<file path="src/rtl/pipeline_ctrl.sv">
// Stall/flush controller for the 5-stage RV32I pipeline: load-use interlock,
// taken-redirect squash and variable-latency DMEM freeze with timeout.
module pipeline_ctrl #(
  parameter int TIMEOUT = 16,
  parameter int CNT_W   = 32
) (
  input  logic             clk,
  input  logic             rst,
  input  logic [4:0]       rs1_id,
  input  logic [4:0]       rs2_id,
  input  logic             use_rs1_id,
  input  logic             use_rs2_id,
  input  logic [1:0]       memread_ex,
  input  logic [4:0]       rd_ex,
  input  logic             branch_taken_ex,
  input  logic             dmem_req_mem,
  input  logic             dmem_ack,
  output logic             pc_we,
  output logic             ifid_we,
  output logic             ifid_flush,
  output logic             idex_flush,
  output logic             pipe_we,
  output logic             mem_err,
  output logic [CNT_W-1:0] stall_cnt,
  output logic [CNT_W-1:0] flush_cnt,
  output logic [CNT_W-1:0] wait_cnt_tot
);

  localparam int WW = (TIMEOUT > 1) ? $clog2(TIMEOUT) : 1;
  localparam logic [WW-1:0] WLAST = WW'(TIMEOUT - 1);

  typedef enum logic {S_RUN, S_WAIT} state_e;

  state_e           state_q, state_d;
  logic [WW-1:0]    waitCnt_q, waitCnt_d;
  logic             memErr_q, memErr_d;
  logic [CNT_W-1:0] stallCnt_q, flushCnt_q, waitTot_q;

  logic timeoutHit, freeze, loadUse, doFlush, doStall;

  assign timeoutHit = (state_q == S_WAIT) && (waitCnt_q == WLAST);
  assign freeze     = dmem_req_mem & ~dmem_ack & ~timeoutHit;
  assign loadUse    = (memread_ex != 2'b00) && (rd_ex != 5'd0) &&
                      ((use_rs1_id && (rs1_id == rd_ex)) ||
                       (use_rs2_id && (rs2_id == rd_ex)));

  // A redirect outranks a load-use: the dependent ID instruction is wrong-path.
  assign doFlush = ~rst & ~freeze & branch_taken_ex;
  assign doStall = ~rst & ~freeze & ~branch_taken_ex & loadUse;

  always_comb begin
    pc_we      = 1'b1;
    ifid_we    = 1'b1;
    ifid_flush = 1'b0;
    idex_flush = 1'b0;
    pipe_we    = 1'b1;
    if (rst) begin
      pc_we      = 1'b0;
      ifid_we    = 1'b0;
      ifid_flush = 1'b1;
      idex_flush = 1'b1;
      pipe_we    = 1'b0;
    end else if (freeze) begin
      pc_we   = 1'b0;
      ifid_we = 1'b0;
      pipe_we = 1'b0;
    end else if (branch_taken_ex) begin
      ifid_flush = 1'b1;
      idex_flush = 1'b1;
    end else if (loadUse) begin
      pc_we      = 1'b0;
      ifid_we    = 1'b0;
      idex_flush = 1'b1;
    end
  end

  always_comb begin
    state_d   = state_q;
    waitCnt_d = waitCnt_q;
    memErr_d  = memErr_q;
    case (state_q)
      S_RUN: begin
        if (dmem_req_mem && !dmem_ack) begin
          state_d   = S_WAIT;
          waitCnt_d = WW'(1);
        end
      end
      S_WAIT: begin
        if (!dmem_req_mem || dmem_ack) begin
          state_d   = S_RUN;
          waitCnt_d = '0;
        end else if (timeoutHit) begin
          state_d   = S_RUN;
          waitCnt_d = '0;
          memErr_d  = 1'b1;
        end else begin
          waitCnt_d = waitCnt_q + WW'(1);
        end
      end
      default: begin
        state_d   = S_RUN;
        waitCnt_d = '0;
      end
    endcase
  end

  always_ff @(posedge clk) begin
    if (rst) begin
      state_q    <= S_RUN;
      waitCnt_q  <= '0;
      memErr_q   <= 1'b0;
      stallCnt_q <= '0;
      flushCnt_q <= '0;
      waitTot_q  <= '0;
    end else begin
      state_q   <= state_d;
      waitCnt_q <= waitCnt_d;
      memErr_q  <= memErr_d;
      if (doStall) stallCnt_q <= stallCnt_q + CNT_W'(1);
      if (doFlush) flushCnt_q <= flushCnt_q + CNT_W'(1);
      if (freeze)  waitTot_q  <= waitTot_q + CNT_W'(1);
    end
  end

  assign mem_err      = memErr_q;
  assign stall_cnt    = stallCnt_q;
  assign flush_cnt    = flushCnt_q;
  assign wait_cnt_tot = waitTot_q;

endmodule

</file>
<file path="config.mk">
export PLATFORM = ihp-sg13g2
export DESIGN_NAME = pipeline_ctrl
export DESIGN_NICKNAME = d
export VERILOG_FILES = /design/src/rtl/pipeline_ctrl.sv
export SDC_FILE = /design/constraint.sdc
export NUM_CORES = 1
export LEC_CHECK = 0
export BUFFER_PORTS_ARGS = -buffer_cell sg13g2_buf_2
export CORE_MARGIN = 35
export CORE_UTILIZATION = 56
export DETAILED_ROUTE_END_ITERATION = 10
export PLACE_DENSITY = 0.93
export SYNTH_ARGS = -nofsm -noshare
export SYNTH_HDL_FRONTEND = slang
export SYNTH_SLANG_ARGS = --single-unit
</file>
<file path="constraint.sdc">
create_clock -name clk -period 1.7 [get_ports clk]
set_clock_uncertainty 0.05 [all_clocks]
set_input_delay 0.085 -clock clk [delete_from_list [all_inputs] [get_ports clk]]
set_output_delay 0.085 -clock clk [all_outputs]
set_load 0.005 [all_outputs]
</file>
; Yosys cells after proc, flatten, opt, wreduce, memory -nomap -nowiden
; Index checks and enable logic that the tools add are counted.
[totals]
ff_bits = 102
inputBits = 24
out_inout_bits = 102
wordCells = 61
[classes]
add_sub_neg = 4
eq_ne = 4
muxes = 21
bitwise_logic = 13
n_reduce_logical = 13
[ops]
columns = op, count
row1 = $add A32 B1 Y32 const B, 3
row2 = $mux W1, 16
row3 = $mux W4, 3
row4 = $eq A5 B5 Y1, 2
row5 = $pmux W4 S2, 1
row6 = $not A1 Y1, 7
row7 = $and A1 B1 Y1, 6
row8 = $logic_and A1 B1 Y1, 6
row9 = $reduce_bool A5 Y1, 1
row10 = $add A4 B1 Y4 const B, 1
row11 = $eq A4 B4 Y1 const B, 1
row12 = $reduce_and A3 Y1, 1
row13 = $logic_not A1 Y1, 2
row14 = $logic_or A1 B1 Y1, 2
row15 = $ne A2 B2 Y1 const B, 1
row16 = $pmux W1 S2, 1
row17 = $reduce_bool A2 Y1, 1

; Logic depth before layout (Yosys ltp)
; Gate-level depths: netlist (run 1).
[depth]
depth_word = 8
depth_mapped = 10

; Worst setup path before layout (run 1)
; OpenSTA, ideal clock, no wires.
[synth_path]
path_kind = flip-flop to flip-flop
start = reg stallCnt_q[7], in the netlist stall_cnt[7]
end = reg stallCnt_q[21], in the netlist stall_cnt[21]
arrival_time_ns = 1.285
path_slack_ns = 0.243
stages_incl_launch_ff = 10
path_buffers = 3
cell_sequence = dfrbpq_1 buf_8 and4_1 and2_1 buf_2 nand3_1 or4_1 buf_1 nor3_1 mux2_1
[synth_via]
elab_chain_len = 1
[synth_lines]
columns = element, line
row1 = "start, declared", 37  ; logic [CNT_W-1:0] stallCnt_q, flushCnt_q, waitTot_q;
row2 = "start signal, assigned", 119  ; if (doStall) stallCnt_q <= stallCnt_q + CNT_W'(1);
row3 = $add A32 B1 Y32, 119
; Every way passes these cells.
; A chain may end at the register's enable or synchronous reset.

; Worst setup path in the final report (run 1)
[layout_path]
start = reg stallCnt_q[15], in the netlist stall_cnt[15]
end = reg stallCnt_q[24], in the netlist stall_cnt[24]
; The elaborated chain is that of the path after synthesis.

==> flow_summary.yaml, run 1 <==
status:
  status: "complete, but fails checks"
  violations: "fanout limit"
yosys:
  post-synth-top-area-cell: "dfrbpq_1"
  yosysMostFrequentCell: "dfrbpq_1"
  synth_seq_area_share_pct: 50.29
  synth_top_area_share_pct: 50.29
  syn_area_mm2: 0.009936
  synthCells: 591
  yosys-top-cells-area: "dfrbpq_1 50%, nor2_1 6.7%, xor2_1 6.3%"
  yosys_warnings: 1
  ys_ff_latch: 102
  synth_ff_type: "dfrbpq_1"
  yosys-top-cells-count: "102 x dfrbpq_1, 92 x nor2_1, 43 x xor2_1"
  yosysUniqueCellTypes: 32
  synth.avg_cell_area_um2: 16.81
timing:
  fin_crit_sh_pct: 92.33
  timing.fmax_mhz: 637.1
  worst_pin_slew_ns: 0.3929
  hold_viol: 0
  grt_setup_unrepaired: "false"
  relSlewSlack_pct: 84.33
  final_max_slew_viol_count: 0
  setup_viol: 0
  drv_fanout: 1
  fin_setup_tns_ns: 0
  fin_crit_ns: 1.570
clocking:
  cts_tree: "done"
  cts_root_buf: "buf_4"
  clk_transition_reported_paths_ns: 0.04
  clock_sinks: 102
  cts_buffers: 17
  htreeDepth: 4
  clock_latency_ns: 0.34
  cts_buffer_depth: 2
worst_setup_path:
  crit_buf_inv: 0
  worstPathRequired_ns: 1.87
  crit_start: "stall_cnt[15]$_SDFFE_PP0P_"
  critPathMaxStageDelay_ns: 0.25
  start_kind: "register"
  crit_type: "reg -> reg"
  crit_fanout: 5
  worstPathCellList: "nand4_1, nor3_2, nand4_1, or4_1, nor3_1, mux2_1"
  endpoint_kind: "register"
  crit_top_cell: "nand4_1"
  critPathTopFamily: "simple AND/OR/NAND/NOR gates"
  crit_slowest_cell: "nand4_1"
  r2r_start: "stall_cnt[15]$_SDFFE_PP0P_"
  crit_arrival_ns: 1.74
layout:
  fin_cells: 849
  layout.nets: 865
  drive_gt1_share_pct: 18.02
  areaGrowthSynthToFinish_pct: 23.43
  diodes: 0
  final_util_pct: 71.77
  stdcell_area_mm2: 0.01226
global_routing:
  grt_util_all_layers_pct: 6.798
  grt_pass1_wl_mm: 32.57
  top_usage_layer: "Metal2"
  use_metal4_pct: 0
  antenna_found_initial: 0
  grtUsagemetal3_pct: 9.939
  grt_max_degree: 17
  metal2_usage_pct: 18.07
  first_global_vias: 4693
  grt_overflow_total: 0
power:
  p_int_mw: 4.036
  pwr-share-seq_pct: 68.9
  power_density_mw_per_mm2: 385.7
  combPwrFrac_pct: 3.4
  ir_drop_mv: 11.54
  p_clk_share_pct: 27.7
  p_leak_nw: 370.4
  power.switching_uw: 693.7
  p_sw_share_pct: 14.67
routing:
  antenna_left: 0
  drc: 0
  drt_iter0_drc: 302
  firstDrtPassIters: 5
  wl_mm: 21.47
  vias: 4697
  post_drt_wl_per_cell_um: 25.29
  vias_per_cell: 5.532
placement:
  dpl-instance-area_mm2: 0.01176
  gp_congestion: 0.5790
  dp_cells: 819
  hpwl_mm: 17.74
  port_buffers: 125
hold_path:
  min_from: "branch_taken_ex"
  hold_class: "in -> reg"
floorplan:
  start_util_pct: 58.14
  rows: 34
  io_pins: 126
  chipWidth_um: 203.2
  die_area_mm2: 0.04129
  die_h_um: 203.2
  fp.coreArea_mm2: 0.01709
  tap_cells: 0
job:
  cap_violations: 0
worst reg2reg max path, delay by kind of cell (launching register included):
family,cells,stage delay (ns)
DFF,1,0.23
muxes,1,0.20
and+or+nand+nor,5,0.99
power by group through the flow:
stage	combinational [mW]	sequential (mW)	clock, mW
2_1_floorplan	0.0960	3.29	0
3_3_place_gp	0.147	3.30	0
3_5_place_dp	0.153	3.30	0
4_1_cts	0.155	3.26	1.35
5_1_grt	0.179	3.26	1.43
6_report	0.159	3.26	1.31
layer usage:
metal   wire [µm]  vias up
Metal4        632        2
Metal5          4        -
Metal3       8606      125
Metal1          -     2490
Metal2      12230     2080
area by class of cell:
cell class | count | area (µm²)
clock buffers | 17 | 391.9
fillers | 774 | 4824
clock inverters | 10 | 54.43
repair buffers | 165 | 1433
multi-input cells | 431 | 4527
tie cells | 102 | 740.3
inverters | 22 | 119.8
flip-flops and latches | 102 | 4997
flip-flops by register name, indices dropped and copies added (netlist names):
| register | flops |
|---|---|
| flush_cnt | 32 |
| wait_cnt_tot | 32 |
| stall_cnt | 32 |
| mem_err | 1 |
| waitCnt_q | 4 |
| state_q | 1 |
through the flow:
| step | worst slack (ns) | hold WS (ns) | total power [mW] |
|---|---|---|---|
| after floorplan | 0.2431 | 0.1970 | 3.391 |
| after global placement | 0.1761 | 0.1986 | 3.443 |
| after detailed placement | 0.08982 | 0.1946 | 3.449 |
| after CTS | 0.06912 | 0.003701 | 4.760 |
| after global routing | 0.0007050 | 0.004786 | 4.862 |
| final | 0.1304 | 0.01917 | 4.730 |
layout by cell type, fill, tap and decap left out, drive strengths merged, types with 3 or more instances in the layout:
cell and count:
buf 181, dfrbpq 102, tiehi 102, nor2 92, xor2 43, nand2 36
nand3 35, inv 32, xnor2 28, o21ai 26, nand4 24, nor2b 21
a21oi 21, or4 15, or3 12, nor4 12, nor3 11, and2 11
mux2 10, and4 9, and3 6, nand2b 5, a21o 5, nand3b 4
a22oi 3
worst paths after layout:
path / endpoint / slack (ns) / cells past startpoint
setup reg to reg: stall_cnt[24]$_SDFFE_PP0P_ / 0.13 / 6
hold / removal: flush_cnt[1]$_SDFFE_PP0P_ / 0.02 / 4
setup / recovery: stall_cnt[24]$_SDFFE_PP0P_ / 0.13 / 6
hold reg to reg: mem_err$_SDFFE_PP0P_ / 0.24 / 2
logic make-up after synthesis:
| group | after synthesis | share of synthesized area [%] |
|---|---|---|
| AOI/OAI and AO/OA | 55 | 5.368 |
| DFF | 102 | 50.29 |
| other | 1 | 0.07305 |
| xor gates and xnor gates | 71 | 10.37 |
| and+or+nand+nor | 295 | 27.78 |
| buffers and inverters | 57 | 4.292 |
| muxes | 10 | 1.826 |
timing repair:
item	4_1_cts	5_1_grt
endpoints found under the hold margin	2	0
setup endpoints to repair	2	12
hold buffers	1	0
gates resized for setup	0	3
setup buffers	1	1
pin swaps	1	1
No activity file was read; power rests on OpenSTA's default activity.
==> run 2: changes to the inputs <==
--- a/config.mk
+++ b/config.mk
@@ -8,6 +8,7 @@
 export BUFFER_PORTS_ARGS = -buffer_cell sg13g2_buf_2
 export CORE_MARGIN = 35
 export CORE_UTILIZATION = 56
+export CTS_BUF_LIST = sg13g2_buf_16
 export DETAILED_ROUTE_END_ITERATION = 10
 export PLACE_DENSITY = 0.93
 export SYNTH_ARGS = -nofsm -noshare
==> flow_summary.yaml, run 2 (synthesis gave the netlist of run 1 again) <==
status:
  status: "complete, but fails checks"
  violations: "fanout limit"
floorplan:
  die_area_mm2: 0.04129
  start_util_pct: 58.14
  rows: 34
  fp.coreArea_mm2: 0.01709
  die_h_um: 203.2
  io_pins: 126
  tap_cells: 0
  chipWidth_um: 203.2
placement:
  place_ws_ns: 0.08982
  port_buffers: 125
  gp_congestion: 0.5790
  hpwl_mm: 17.74
  dp_cells: 819
worst_setup_path:
  endpoint: "flush_cnt[29]$_SDFFE_PP0P_"
  worstPathRequired_ns: 1.74
  regToRegSetupSlack_ns: 0.11
  r2r_start: "flush_cnt[4]$_SDFFE_PP0P_"
  endpoint_kind: "register"
  crit_fanout: 8
  crit_arrival_ns: 1.63
  start_kind: "register"
  reg2reg_depth: 7
  crit_start: "flush_cnt[4]$_SDFFE_PP0P_"
  reg2reg_to: "flush_cnt[29]$_SDFFE_PP0P_"
  crit_type: "reg -> reg"
timing:
  worst_pin_slew_ns: 0.4007
  final_max_slew_viol_count: 0
  drv_fanout: 1
  fin_setup_tns_ns: 0
  timing.fmax_mhz: 628.3
  setup_viol: 0
  grt_setup_unrepaired: "false"
  fin_crit_sh_pct: 93.63
  hold_viol: 0
  relSlewSlack_pct: 84.02
  fin_crit_ns: 1.592
  layout_setup_ws_ns: 0.1083
routing:
  drt_iter0_drc: 325
  post_drt_wl_per_cell_um: 25.68
  firstDrtPassIters: 5
  wl_mm: 21.80
  vias_per_cell: 5.536
  drc: 0
  vias: 4700
  antenna_left: 0
clocking:
  cts_tree: "done"
  clock_sinks: 102
  cts_root_buf: "buf_16"
  cts_buffers: 17
  clk_transition_reported_paths_ns: 0.03
  htreeDepth: 4
  cts_buffer_depth: 2
  clock_latency_ns: 0.22
power:
  p_leak_nw: 360.0
  ir_drop_mv: 4.855
  power_density_mw_per_mm2: 442.2
  p_total_mw: 5.591
hold_path:
  hold_depth: 4
  min_from: "branch_taken_ex"
  hold_class: "in -> reg"
global_routing:
  grt_overflow_total: 0
  grt_util_all_layers_pct: 6.902
  grt_pass1_wl_mm: 32.96
  antenna_found_initial: 0
  first_global_vias: 4712
  grt_max_degree: 17
layout:
  diodes: 0
  final_cell_mix: "127 x buf_2, 102 x dfrbpq_1, 102 x tiehi"
  final_util_pct: 73.99
  fillers: 733
  multiInputGateArea_mm2: 0.004523
  seq_area_mm2: 0.004997
  final_common_cell: "buf_2"
  fin_cells: 849
  layout.nets: 865
  drive_gt1_share_pct: 18.14
  areaGrowthSynthToFinish_pct: 27.25
job:
  cap_violations: 0
## run 2: report_power, final
part           total [mW]  switching, mW  internal, mW
clock network        2.16          0.700          1.46
logic               0.161          0.105        0.0559
registers            3.27        0.00642          3.26
total                5.59          0.811          4.78
## run 2: routing by layer
layer,vias up,routed length [µm],global-route usage (%)
Metal1,2502,-,-
Metal4,0,706,0.08320
Metal5,-,0,0
Metal3,127,8597,9.865
Metal2,2071,12500,18.54
## run 2: worst max-delay path: stages, from the launching register on
cell,delay [ns]
dfrbpq_1,0.24
nand3_1,0.14
or4_1,0.26
a21oi_2,0.15
nand2_1,0.19
buf_1,0.18
or3_1,0.17
a21oi_1,0.09
## run 2: how the worst min path moves through the flow
stage                                             to  slack, ns
final                      flush_cnt[1]$_SDFFE_PP0P_       0.15
after CTS                  flush_cnt[1]$_SDFFE_PP0P_       0.13
after global placement    stall_cnt[12]$_SDFFE_PP0P_       0.20
after global routing       flush_cnt[0]$_SDFFE_PP0P_       0.15
after detailed placement  stall_cnt[12]$_SDFFE_PP0P_       0.19
after floorplan                              mem_err       0.20
## run 2: stage by stage
step	hold WS (ns)	area (µm²)
3_3_place_gp	0.1986	11760
2_1_floorplan	0.1970	10670
5_1_grt	0.1452	12640
3_5_place_dp	0.1946	11760
6_report	0.1460	12640
4_1_cts	0.1281	12610
## run 2: repair_timing
action / 4_1_cts / 5_1_grt
resized for setup: 0 / 4
cloned: 0 / 0
setup buffers: 1 / 1
pin swaps: 1 / 1
endpoints found under the setup margin: 1 / 17
hold buffers: 1 / 0
endpoints found under the hold margin: 1 / 0
## run 2: cell type report
class / count / share of cell area (%)
Sequential cell: 102 / 39.52
Multi-Input combinational cell: 431 / 35.78
Timing Repair Buffer: 165 / 11.37
Clock buffer: 17 / 6.099
Tie cell: 102 / 5.855
Inverter: 22 / 0.9472
Clock inverter: 10 / 0.4305
==> run 3: changes to the inputs <==
--- a/config.mk
+++ b/config.mk
@@ -10,7 +10,9 @@
 export CORE_UTILIZATION = 56
 export CTS_BUF_LIST = sg13g2_buf_16
 export DETAILED_ROUTE_END_ITERATION = 10
+export GPL_ROUTABILITY_DRIVEN = 1
 export PLACE_DENSITY = 0.93
 export SYNTH_ARGS = -nofsm -noshare
 export SYNTH_HDL_FRONTEND = slang
 export SYNTH_SLANG_ARGS = --single-unit
+export TNS_END_PERCENT = 100
==> constraint.sdc (replaced) <==
create_clock -name clk -period 1.7 [get_ports clk]
set_clock_uncertainty 0.05 [all_clocks]
set_input_delay 0.34 -clock clk [delete_from_list [all_inputs] [get_ports clk]]
set_output_delay 0.34 -clock clk [all_outputs]
set_load 0.005 [all_outputs]
==> flow_summary.yaml, run 3 (synthesis gave the netlist of run 1 again) <==
routing:
  antenna_left: 0
  drt_iter0_drc: 401
  post_drt_wl_per_cell_um: 25.98
  vias_per_cell: 5.652
  firstDrtPassIters: 5
  vias: 4872
  drc: 0
  wl_mm: 22.40
worst_setup_path:
  start_kind: "primary input"
  reg2reg_depth: 7
  crit_arrival_ns: 1.27
  critPathMaxStageDelay_ns: 0.20
  crit_buf_inv: 2
  crit_slowest_cell: "nor2b_1"
  crit_type: "in -> out"
  reg2reg_to: "wait_cnt_tot[25]$_SDFFE_PP0P_"
  crit_top_cell: "buf_2"
  endpoint_kind: "output pin"
  crit_fanout: 4
  worstPathRequired_ns: 1.31
  regToRegSetupSlack_ns: 0.13
  r2r_start: "wait_cnt_tot[6]$_SDFFE_PP0P_"
  crit_cells: 7
  worstPathCellList: "buf_2, nor4_1, nor2b_1, or2_1, nor2_2, a21oi_1, buf_2"
  critPathTopFamily: "simple AND/OR/NAND/NOR gates"
clocking:
  htreeDepth: 4
  cts_root_buf: "buf_16"
  cts_buffers: 17
  clk_transition_reported_paths_ns: 0.02
  hold_buffers: 0
  clock_sinks: 102
  cts_buffer_depth: 2
  cts_tree: "done"
  clock_latency_ns: 0.21
power:
  p_leak_nw: 353.9
  power_density_mw_per_mm2: 438.5
  ir_drop_mv: 7.008
global_routing:
  grt_max_degree: 17
  antenna_found_initial: 0
  grt_util_all_layers_pct: 7.018
  first_global_vias: 4732
  grt_pass1_wl_mm: 33.50
  grt_overflow_total: 0
placement:
  gp_congestion: 0.5859
  hpwl_mm: 18.46
  dp_cells: 834
  port_buffers: 125
  place_ws_ns: -0.03041
timing:
  layout_setup_ws_ns: 0.04290
  final_max_slew_viol_count: 0
  fin_setup_tns_ns: 0
  drv_fanout: 1
  relSlewSlack_pct: 88.38
  worst_pin_slew_ns: 0.2913
  timing.fmax_mhz: 603.5
  hold_viol: 0
  fin_crit_sh_pct: 97.48
  setup_viol: 0
  fin_crit_ns: 1.657
layout:
  multiInputGateArea_mm2: 0.004516
  fin_cells: 862
  drive_gt1_share_pct: 18.68
  final_cell_mix: "129 x buf_2, 102 x dfrbpq_1, 102 x tiehi"
  areaGrowthSynthToFinish_pct: 28.45
  seq_area_mm2: 0.004997
  fillers: 731
  diodes: 0
  final_common_cell: "buf_2"
  layout.nets: 878
floorplan:
  fp.coreArea_mm2: 0.01709
  tap_cells: 0
  die_area_mm2: 0.04129
  start_util_pct: 58.14
  chipWidth_um: 203.2
  io_pins: 126
  die_h_um: 203.2
  rows: 34
hold_path:
  hold_class: "reg -> reg"
  min_from: "mem_err$_SDFFE_PP0P_"
  hold_depth: 2
  min_to: "mem_err$_SDFFE_PP0P_"
status:
  status: "complete, but fails checks"
  violations: "fanout limit"
job:
  cap_violations: 0
run 3: cell types whose count changed in the layout (fill, tap and decap cells not counted), sizes merged:
| cell | change |
|---|---|
| buf | +14 |
| dlygate4sd3 | -1 |
run 3: per-layer routing:
metal	vias up	routed length [µm]	track usage, %
Metal1	2531	-	-
Metal2	2199	12920	19.01
Metal3	142	8766	9.972
Metal4	0	706	0
Metal5	-	0	0
run 3: metrics by stage:
stage / util (%) / hold slack [ns] / power [mW] / area, µm²
2_1_floorplan: - / 0.2193 / 3.391 / 10670
3_3_place_gp: 69.71 / 0.2260 / 3.448 / 11910
3_5_place_dp: 69.71 / 0.2395 / 3.455 / 11910
4_1_cts: 74.59 / 0.2505 / 5.619 / 12750
5_1_grt: 74.69 / 0.2788 / 5.726 / 12760
6_report: 74.69 / 0.2535 / 5.597 / 12760
run 3: area by class of cell:
class | count | area share (%)
clock buffer | 17 | 6.042
clock inverter | 10 | 0.4265
inverter | 22 | 0.9383
multi-input combinational | 431 | 35.39
sequential | 102 | 39.15
tie | 102 | 5.800
timing repair buffer | 178 | 12.25
run 3: tightest hold or removal path, cell delays in order, from the launching register on:
cell and delay [ns]:
dfrbpq_1 0.18, a21oi_1 0.05, nor2_1 0.04
run 3: worst max path at each step:
stage	slack, ns	from	endpoint
after floorplan	0.1	rs2_id[4]	stall_cnt[21]$_SDFFE_PP0P_
after global placement	0.03	rd_ex[3]	stall_cnt[20]$_SDFFE_PP0P_
after detailed placement	-0.03	rd_ex[4]	stall_cnt[15]$_SDFFE_PP0P_
after CTS	0.01	waitCnt_q[0]$_SDFFE_PP0P_	idex_flush
after global routing	-0.004	waitCnt_q[0]$_SDFFE_PP0P_	pipe_we
final	0.04	rd_ex[4]	ifid_we
run 3: where the power goes:
group | internal (mW) | total, mW | switching (mW)
Combinational | 0.0584 | 0.168 | 0.109
Sequential | 3.26 | 3.27 | 0.00642
Clock | 1.46 | 2.16 | 0.699
run 3: repair_timing:
action	CTS	global route
gates resized for setup	2	3
pin swaps	0	2
setup buffers	0	1
setup endpoints to repair	3	5
